==> src/rtl/mem_responder.sv <==
// ---------------------------------------------------------------------------
// mem_responder
//   Memory-side responder for the Frankie multicycle CPU. It takes one memory
//   request per handshake from the control unit, resolves the address and
//   write-data sources, runs a single-port synchronous RAM access with a fixed
//   number of wait states, and returns the read word or a completion pulse.
//
// Parameters
//   DATA_W      data word width
//   ADDR_W      memory address width
//   WAIT_CYCLES wait cycles following the ACCESS cycle (1..15)
//   SP_STEP     byte offset added to sp for the SP-peek address source
//
// Ports
//   CLK, Reset          rising-edge clock, synchronous active-high reset
//   req_valid/req_ready request handshake (ready only while idle)
//   MemRead, MemWrite   operation select (exactly one must be set)
//   MemDst              address select: 000 pc, 001 imm, 011 mary, 100 sp,
//                       101 sp+SP_STEP
//   MemSrc              write-data select: 000 mary, 001 shelley, 010 ra
//   pc, imm, sp         address candidates
//   mary, shelley, ra   data candidates (mary doubles as an address)
//   mem_en, mem_we      RAM enable / write strobe
//   mem_addr, mem_wdata RAM address / write data (zero while mem_en is low)
//   mem_rdata           RAM read data, valid the cycle after an enabled cycle
//   rd_data             last captured read word
//   rd_valid, done, err single-cycle completion pulses
// ---------------------------------------------------------------------------
module mem_responder #(
  parameter int DATA_W      = 16,
  parameter int ADDR_W      = 16,
  parameter int WAIT_CYCLES = 1,
  parameter int SP_STEP     = 2
) (
  input  logic              CLK,
  input  logic              Reset,
  input  logic              req_valid,
  output logic              req_ready,
  input  logic              MemRead,
  input  logic              MemWrite,
  input  logic [2:0]        MemDst,
  input  logic [2:0]        MemSrc,
  input  logic [ADDR_W-1:0] pc,
  input  logic [ADDR_W-1:0] imm,
  input  logic [ADDR_W-1:0] sp,
  input  logic [DATA_W-1:0] mary,
  input  logic [DATA_W-1:0] shelley,
  input  logic [DATA_W-1:0] ra,
  output logic              mem_en,
  output logic              mem_we,
  output logic [ADDR_W-1:0] mem_addr,
  output logic [DATA_W-1:0] mem_wdata,
  input  logic [DATA_W-1:0] mem_rdata,
  output logic [DATA_W-1:0] rd_data,
  output logic              rd_valid,
  output logic              done,
  output logic              err
);

  typedef enum logic [1:0] {
    S_IDLE,
    S_ACCESS,
    S_WAIT,
    S_DONE
  } state_t;

  // Counter is loaded with WAIT_CYCLES-1 and runs down to zero.
  localparam logic [3:0] WAIT_LAST = 4'(WAIT_CYCLES - 1);

  state_t            state_reg;
  logic [3:0]        wait_cnt_reg;
  logic              is_read_reg;

  logic [ADDR_W-1:0] addr_next;
  logic [DATA_W-1:0] wdata_next;
  logic              dst_ok;
  logic              src_ok;
  logic              req_legal;

  // Source resolution for the request currently presented on the inputs.
  always_comb begin
    addr_next = '0;
    dst_ok    = 1'b1;
    case (MemDst)
      3'b000:  addr_next = pc;
      3'b001:  addr_next = imm;
      3'b011:  addr_next = ADDR_W'(mary);
      3'b100:  addr_next = sp;
      3'b101:  addr_next = sp + ADDR_W'(SP_STEP);  // wraps modulo 2^ADDR_W
      default: dst_ok    = 1'b0;
    endcase

    wdata_next = '0;
    src_ok     = 1'b1;
    case (MemSrc)
      3'b000:  wdata_next = mary;
      3'b001:  wdata_next = shelley;
      3'b010:  wdata_next = ra;
      default: src_ok     = 1'b0;
    endcase

    // The write-data source only matters for writes.
    req_legal = (MemRead ^ MemWrite) && dst_ok && (!MemWrite || src_ok);
  end

  // The registered RAM bus doubles as the latch for the in-flight request:
  // address and data are captured at accept and held until no longer needed.
  always_ff @(posedge CLK) begin
    if (Reset) begin
      state_reg    <= S_IDLE;
      wait_cnt_reg <= '0;
      is_read_reg  <= 1'b0;
      req_ready    <= 1'b1;
      mem_en       <= 1'b0;
      mem_we       <= 1'b0;
      mem_addr     <= '0;
      mem_wdata    <= '0;
      rd_data      <= '0;
      rd_valid     <= 1'b0;
      done         <= 1'b0;
      err          <= 1'b0;
    end else begin
      rd_valid <= 1'b0;
      done     <= 1'b0;
      err      <= 1'b0;

      case (state_reg)
        S_IDLE: begin
          if (req_valid) begin
            req_ready   <= 1'b0;
            is_read_reg <= MemRead;
            if (req_legal) begin
              state_reg <= S_ACCESS;
              mem_en    <= 1'b1;
              mem_we    <= MemWrite;
              mem_addr  <= addr_next;
              mem_wdata <= MemWrite ? wdata_next : '0;
            end else begin
              // Illegal requests never touch the RAM.
              state_reg <= S_DONE;
              done      <= 1'b1;
              err       <= 1'b1;
            end
          end
        end

        S_ACCESS: begin
          state_reg    <= S_WAIT;
          wait_cnt_reg <= WAIT_LAST;
          mem_we       <= 1'b0;
          mem_wdata    <= '0;
          // Reads keep the RAM enabled on a stable address through WAIT.
          if (!is_read_reg) begin
            mem_en   <= 1'b0;
            mem_addr <= '0;
          end
        end

        S_WAIT: begin
          if (wait_cnt_reg == 4'd0) begin
            state_reg <= S_DONE;
            done      <= 1'b1;
            mem_en    <= 1'b0;
            mem_addr  <= '0;
            if (is_read_reg) begin
              rd_data  <= mem_rdata;
              rd_valid <= 1'b1;
            end
          end else begin
            wait_cnt_reg <= wait_cnt_reg - 4'd1;
          end
        end

        S_DONE: begin
          state_reg <= S_IDLE;
          req_ready <= 1'b1;
        end

        default: state_reg <= S_IDLE;
      endcase
    end
  end

endmodule

==> config.mk <==
export PLATFORM = ihp-sg13g2
export DESIGN_NAME = mem_responder
export DESIGN_NICKNAME = d
export VERILOG_FILES = /design/src/rtl/mem_responder.sv
export SDC_FILE = /design/constraint.sdc
export NUM_CORES = 1
export LEC_CHECK = 0
export ABC_AREA = 0
export BUFFER_PORTS_ARGS = -buffer_cell sg13g2_buf_4
export CORE_ASPECT_RATIO = 0.9
export CORE_MARGIN = 17
export CORE_UTILIZATION = 40
export DETAILED_ROUTE_END_ITERATION = 8
export PLACE_DENSITY = 0.67
export SLEW_MARGIN = 40
export SYNTH_ARGS = -nofsm -noshare
export SYNTH_HDL_FRONTEND = slang
export SYNTH_SLANG_ARGS = --single-unit
==> constraint.sdc <==
create_clock -name CLK -period 3.51 [get_ports CLK]
set_clock_uncertainty 0.1 [all_clocks]
set_input_delay 0.351 -clock CLK [delete_from_list [all_inputs] [get_ports CLK]]
set_output_delay 0.351 -clock CLK [all_outputs]
set_load 0.01 [all_outputs]
## After elaboration in Yosys (flattened, before gate mapping)

Cells that the tools add are included.

- Logic and storage cells: 89
- Register bits: 61

- Reduce and logical (&&, ||, !) cells: 23
- $add $sub $neg: 2
- Bitwise gates (word level): 4
- Mux-type cells: 34
- Eq/ne operators: 14

Operators by type and width:

| operator | number |
|---|---|
| two-way mux 16 bit | 7 |
| one-hot mux 16 bit (3 select lines) | 2 |
| one-hot mux 16 bit (5 select lines) | 1 |
| one-hot mux 16 bit (2 select lines) | 1 |
| adder 16 x 2 -> 16 bit, second input constant | 1 |
| two-way mux 1 bit | 13 |
| inequality test 2 bit, second input constant | 5 |
| one-hot mux 2 bit (4 select lines) | 1 |
| one-hot mux 4 bit (2 select lines) | 1 |
| AND reduction 2 bit | 4 |
| == test 3 x 1 -> 1 bit, second input constant | 2 |
| == test 3 x 2 -> 1 bit, second input constant | 2 |
| == test 3 bit, second input constant | 2 |
| zero test 3 bit | 2 |
| two-way mux 2 bit | 3 |
| one-hot mux 1 bit (2 select lines) | 3 |
| AND reduction 3 bit | 2 |
| nonzero test 2 bit | 3 |
| OR reduction 3 bit | 2 |
| AND reduction 5 bit | 1 |
| OR reduction 5 bit | 1 |
| == test 2 bit, second input constant | 2 |
| zero test 4 bit | 1 |
| two-way mux 4 bit | 1 |
| 11 further kinds | 14 |

## Depth between registers and ports, before layout

- Depth in word-level cells: 8
- Gate-level depth with buffers: 9

## Worst setup path before layout

No wires, ideal clock.

- Kind: input -> register
- From: in MemDst[0]
- To: reg mem_addr[4]
- Arrival: 1.168 ns
- Slack: 2.123 ns
- Required time: 3.291 ns
- Stages: 7
- Cells stage by stage: buf_4 buf_2 buf_1 mux2_1 o21ai_1 a21oi_1 a21o_1

- Cells in the longest elaborated chain, start to end: 7
- Elaborated cells on any way between the ends: 15
- Classes of those cells: 5 x eq/ne; 5 x mux; 5 x reduce/logical

RTL lines:

| element | line | RTL |
|---|---|---|
| start: declaration | 41 | `input logic [2:0] MemDst,` |
| == test 3 bit, or another cell as far along | 84 | `case (MemDst)` |
| OR reduction 5 bit (no source line) | -- |  |
| two-way mux 1 bit | 84 |  |
| logical AND 1 bit (2 in a row) | 103 | `req_legal = (MemRead ^ MemWrite) && dst_ok && (!MemWrite \|\| src_ok);` |
| inequality test 2 bit (no source line) | -- |  |
| AND reduction 5 bit (no source line) | -- |  |
| end signal: assignment | 136 | `mem_addr <= addr_next;` |
| end: declaration | 51 | `output logic [ADDR_W-1:0] mem_addr,` |

Parallel ways exist; a longest one is shown, timed or not. The select of a mux whose other input is x is not followed.
A chain may end at the register's enable or synchronous reset.

## Worst setup path in the final report

- From: reg wait_cnt_reg[0]
- To: reg mem_addr[3]

- Cells in the longest elaborated chain, start to end: 3

RTL lines:

| element | line | RTL |
|---|---|---|
| start: declaration | 71 | `logic [3:0] wait_cnt_reg;` |
| start signal: assignment | 170 | `wait_cnt_reg <= wait_cnt_reg - 4'd1;` |
| zero test 4 bit | 160 | `if (wait_cnt_reg == 4'd0) begin` |
| inequality test 2 bit (no source line) | -- |  |
| AND reduction 5 bit (no source line) | -- |  |

No other way between the ends.

==> results.py <==
metrics = {
    "synthesis": {
        "syn_inst": 464,
        "yosys_most_used_dff": "sg13g2_dfrbpq_1",
        "post_synth_num_cell_types": 35,
        "synth_seq_cells": 61,
        "yosysSeqAreaShare_pct": 41.5,
        "mean_instance_size_in_the_synthesized_netlist_um2": 15.5,
        "synth.yosys.warnings": 1,
        "synth_top_area_cells": "sg13g2_dfrbpq_1 42%, sg13g2_mux2_1 7.6%, sg13g2_a21o_1 6.5%",
        "synthDominantAreaCellType": "sg13g2_dfrbpq_1",
        "post_syn_area_mm2": 0.00720,
        "synth_largest_type_area_fraction_pct": 41.5,
    },
    "global_routing": {
        "grt_first_pass_wirelength_um": 30900,
        "number_of_antenna_violations_at_the_first_check_in_global_routing": 0,
        "grt_pass1_vias": 4303,
        "pin_count_of_the_biggest_net_entering_global_routing": 17,
        "grt_util_all_layers_pct": 9.88,
        "globalRoute.totalOverflow": 0,
    },
    "outcome": {
        "violations_in_the_final_reports": "fanout limit",
        "run_status": "finished, violations left",
    },
    "sta": {
        "fin_worst_hold_slack_ns": 0.125,
        "rsz_0062_raised_after_global_routing": "false",
        "timing_hold_violations_final": 0,
        "report.final.slew_viol_count": 0,
        "fin_setup_tns_ns": 0,
        "layout_worst_path_cycle_share_pct": 43.0,
        "fin_ws_ns": 2.00,
        "setup_violations": 0,
        "worst_pin_slew_ns": 0.430,
        "max_fanout_violation_count": 1,
        "timing.fmax_ghz": 0.663,
        "max_slew_margin_pct": 82.9,
        "finalCriticalPeriod_ns": 1.51,
    },
    "die": {
        "dieWidth_um": 175,
        "die_h_um": 161,
        "pin_count": 177,
        "core_area_mm2": 0.0176,
        "taps": 0,
        "start_util_pct": 40.9,
        "placementRows": 33,
        "fp.dieArea_mm2": 0.0283,
    },
    "setup_path": {
        "path_max_fanout": 7,
        "worst_ep_arrival_time_ns": 1.58,
        "critical_path_required_ns": 3.58,
        "critPathCaptureType": "register",
        "worst_setup_path_start_kind": "register",
        "path_class": "register to register",
    },
    "clock_tree": {
        "ctsHtreeMaxLevel": 4,
        "worstSkewPairLatency_ns": 0.29,
        "number_of_setup_buffers_added_after_cts": 0,
        "numCtsBuffers": 17,
        "clock_tree.buffer_depth": 2,
        "cts_resized": 0,
        "cts_tree": "done",
        "cts_hold_buf": 0,
        "cts_num_sinks": 61,
        "cts.root.buffer_cell": "sg13g2_buf_8",
        "path_clk_slew_ns": 0.03,
    },
    "final_layout": {
        "layout.cells.most_common_list": "176 x sg13g2_buf_4, 61 x sg13g2_dfrbpq_1, 61 x sg13g2_tiehi",
        "drive_gt1_share_pct": 30.7,
        "most_common_library_cell_in_the_layout_ignoring_fill_and_taps": "sg13g2_buf_4",
        "multi_input_area_mm2": 0.00369,
        "num-fill-cells": 940,
        "top_regs": "mem_addr x16, mem_wdata x16, rd_data x16",
        "final_net_count": 842,
        "area_growth_syn_to_layout_pct": 50.2,
        "regArea_mm2": 0.00299,
        "count_of_inserted_antenna_diode_cells": 0,
    },
    "detailed_routing": {
        "dr.first_iter.drc_count": 225,
        "viasPerCell": 5.68,
        "first_pass_iteration_count_of_the_detailed_router": 4,
        "postRouteWirelength_um": 20400,
        "detail-route-antenna-nets": 0,
        "drcViolationCount": 0,
        "vias": 4087,
        "route.detailed.wl_per_inst_um": 28.4,
    },
    "power": {
        "leakage_nw": 507,
        "power-per-cell-area_mw_per_mm2": 200,
        "vdd_drop_max_uv": 1470,
    },
    "place": {
        "place.port_buffers": 176,
        "place.gp.congestion": 0.572,
        "dp_hpwl_um": 17200,
        "post-place-ws_ns": 1.79,
    },
    "hold_path": {
        "min-delay-path-class": "primary input to register",
    },
    "job": {
        "timing.max_cap.violations": 0,
    },
}
==> routing by layer <==
layer	track usage, %	wire length [µm]	up-vias
Metal2	26.1	11100	1881
Metal5	0	0	-
Metal1	-	-	2126
Metal4	0	646	0
Metal3	14.7	8700	80
==> synth_stat cells, types with 4 or more instances <==
cell,number
sg13g2_nor3_1,5
sg13g2_dfrbpq_1,61
sg13g2_nand3_1,12
sg13g2_nand4_1,8
sg13g2_nor4_1,8
sg13g2_buf_4,5
sg13g2_nand2b_1,4
sg13g2_a22oi_1,28
sg13g2_buf_2,9
sg13g2_nor2b_1,6
sg13g2_mux2_1,30
sg13g2_o21ai_1,29
sg13g2_and2_1,6
sg13g2_xnor2_1,8
sg13g2_a221oi_1,4
sg13g2_a21oi_1,36
sg13g2_or2_1,4
sg13g2_xor2_1,4
sg13g2_a21oi_2,11
sg13g2_nor2_1,28
sg13g2_a21o_1,37
sg13g2_nand2_1,53
sg13g2_nand2_2,13
sg13g2_buf_1,19
sg13g2_inv_1,20
==> report_power, final <==
| part | total, mW | switching, mW | internal, mW |
|---|---|---|---|
| combinational | 0.249 | 0.119 | 0.130 |
| sequential | 0.969 | 0.00723 | 0.961 |
| clock | 0.949 | 0.266 | 0.683 |
==> final cells by class <==
type	count	area share (%)
inverter	20	1.01
clock inverter	3	0.151
clock buffer	17	6.93
multi-input combinational	345	34.1
sequential	61	27.6
timing repair buffer	213	26.1
tie	61	4.09
==> cells by family (layout without fill, tap and decap cells) <==
kind of cell | after synthesis | in the layout | share of synthesized area (%)
multiplexers | 30 | 30 | 7.56
buffers and inverters | 57 | 253 | 7.18
other | 1 | 61 | 0.101
AND/OR/NAND/NOR | 158 | 158 | 19.3
flip-flops | 61 | 61 | 41.5
AO/OA/AOI/OAI | 145 | 145 | 22.0
XOR/XNOR | 12 | 12 | 2.42
==> worst max-delay path: stages, from the launching register on <==
cell	delay, ns
sg13g2_dfrbpq_1	0.23
sg13g2_nor4_2	0.29
sg13g2_a21oi_1	0.20
sg13g2_nand2_2	0.10
sg13g2_buf_1	0.15
sg13g2_nand2_2	0.17
sg13g2_a21o_1	0.16
==> through the flow <==
| stage | area, µm² | util [%] | total power, mW | std cells |
|---|---|---|---|---|
| 6_report | 10800 | 61.5 | 2.17 | 720 |
| 5_1_grt | 10800 | 61.5 | 2.24 | 720 |
| 4_1_cts | 10800 | 61.5 | 2.18 | 720 |
| 3_5_place_dp | 10100 | 57.1 | 1.22 | 700 |
| 3_3_place_gp | 10100 | 57.1 | 1.22 | 700 |
| 2_1_floorplan | 7640 | - | 1.10 | 524 |
==> worst paths after layout <==
kind / from / end / slack, ns / depth (start not counted)
setup / recovery: wait_cnt_reg[0] / mem_addr[3] / 2.00 / 6
hold / removal: Reset / wait_cnt_reg[0] / 0.12 / 2
setup reg to reg: wait_cnt_reg[0] / mem_addr[3] / 2.00 / 6
hold reg to reg: rd_data[0] / rd_data[0] / 0.20 / 2
(Power assumes the default switching activity.)
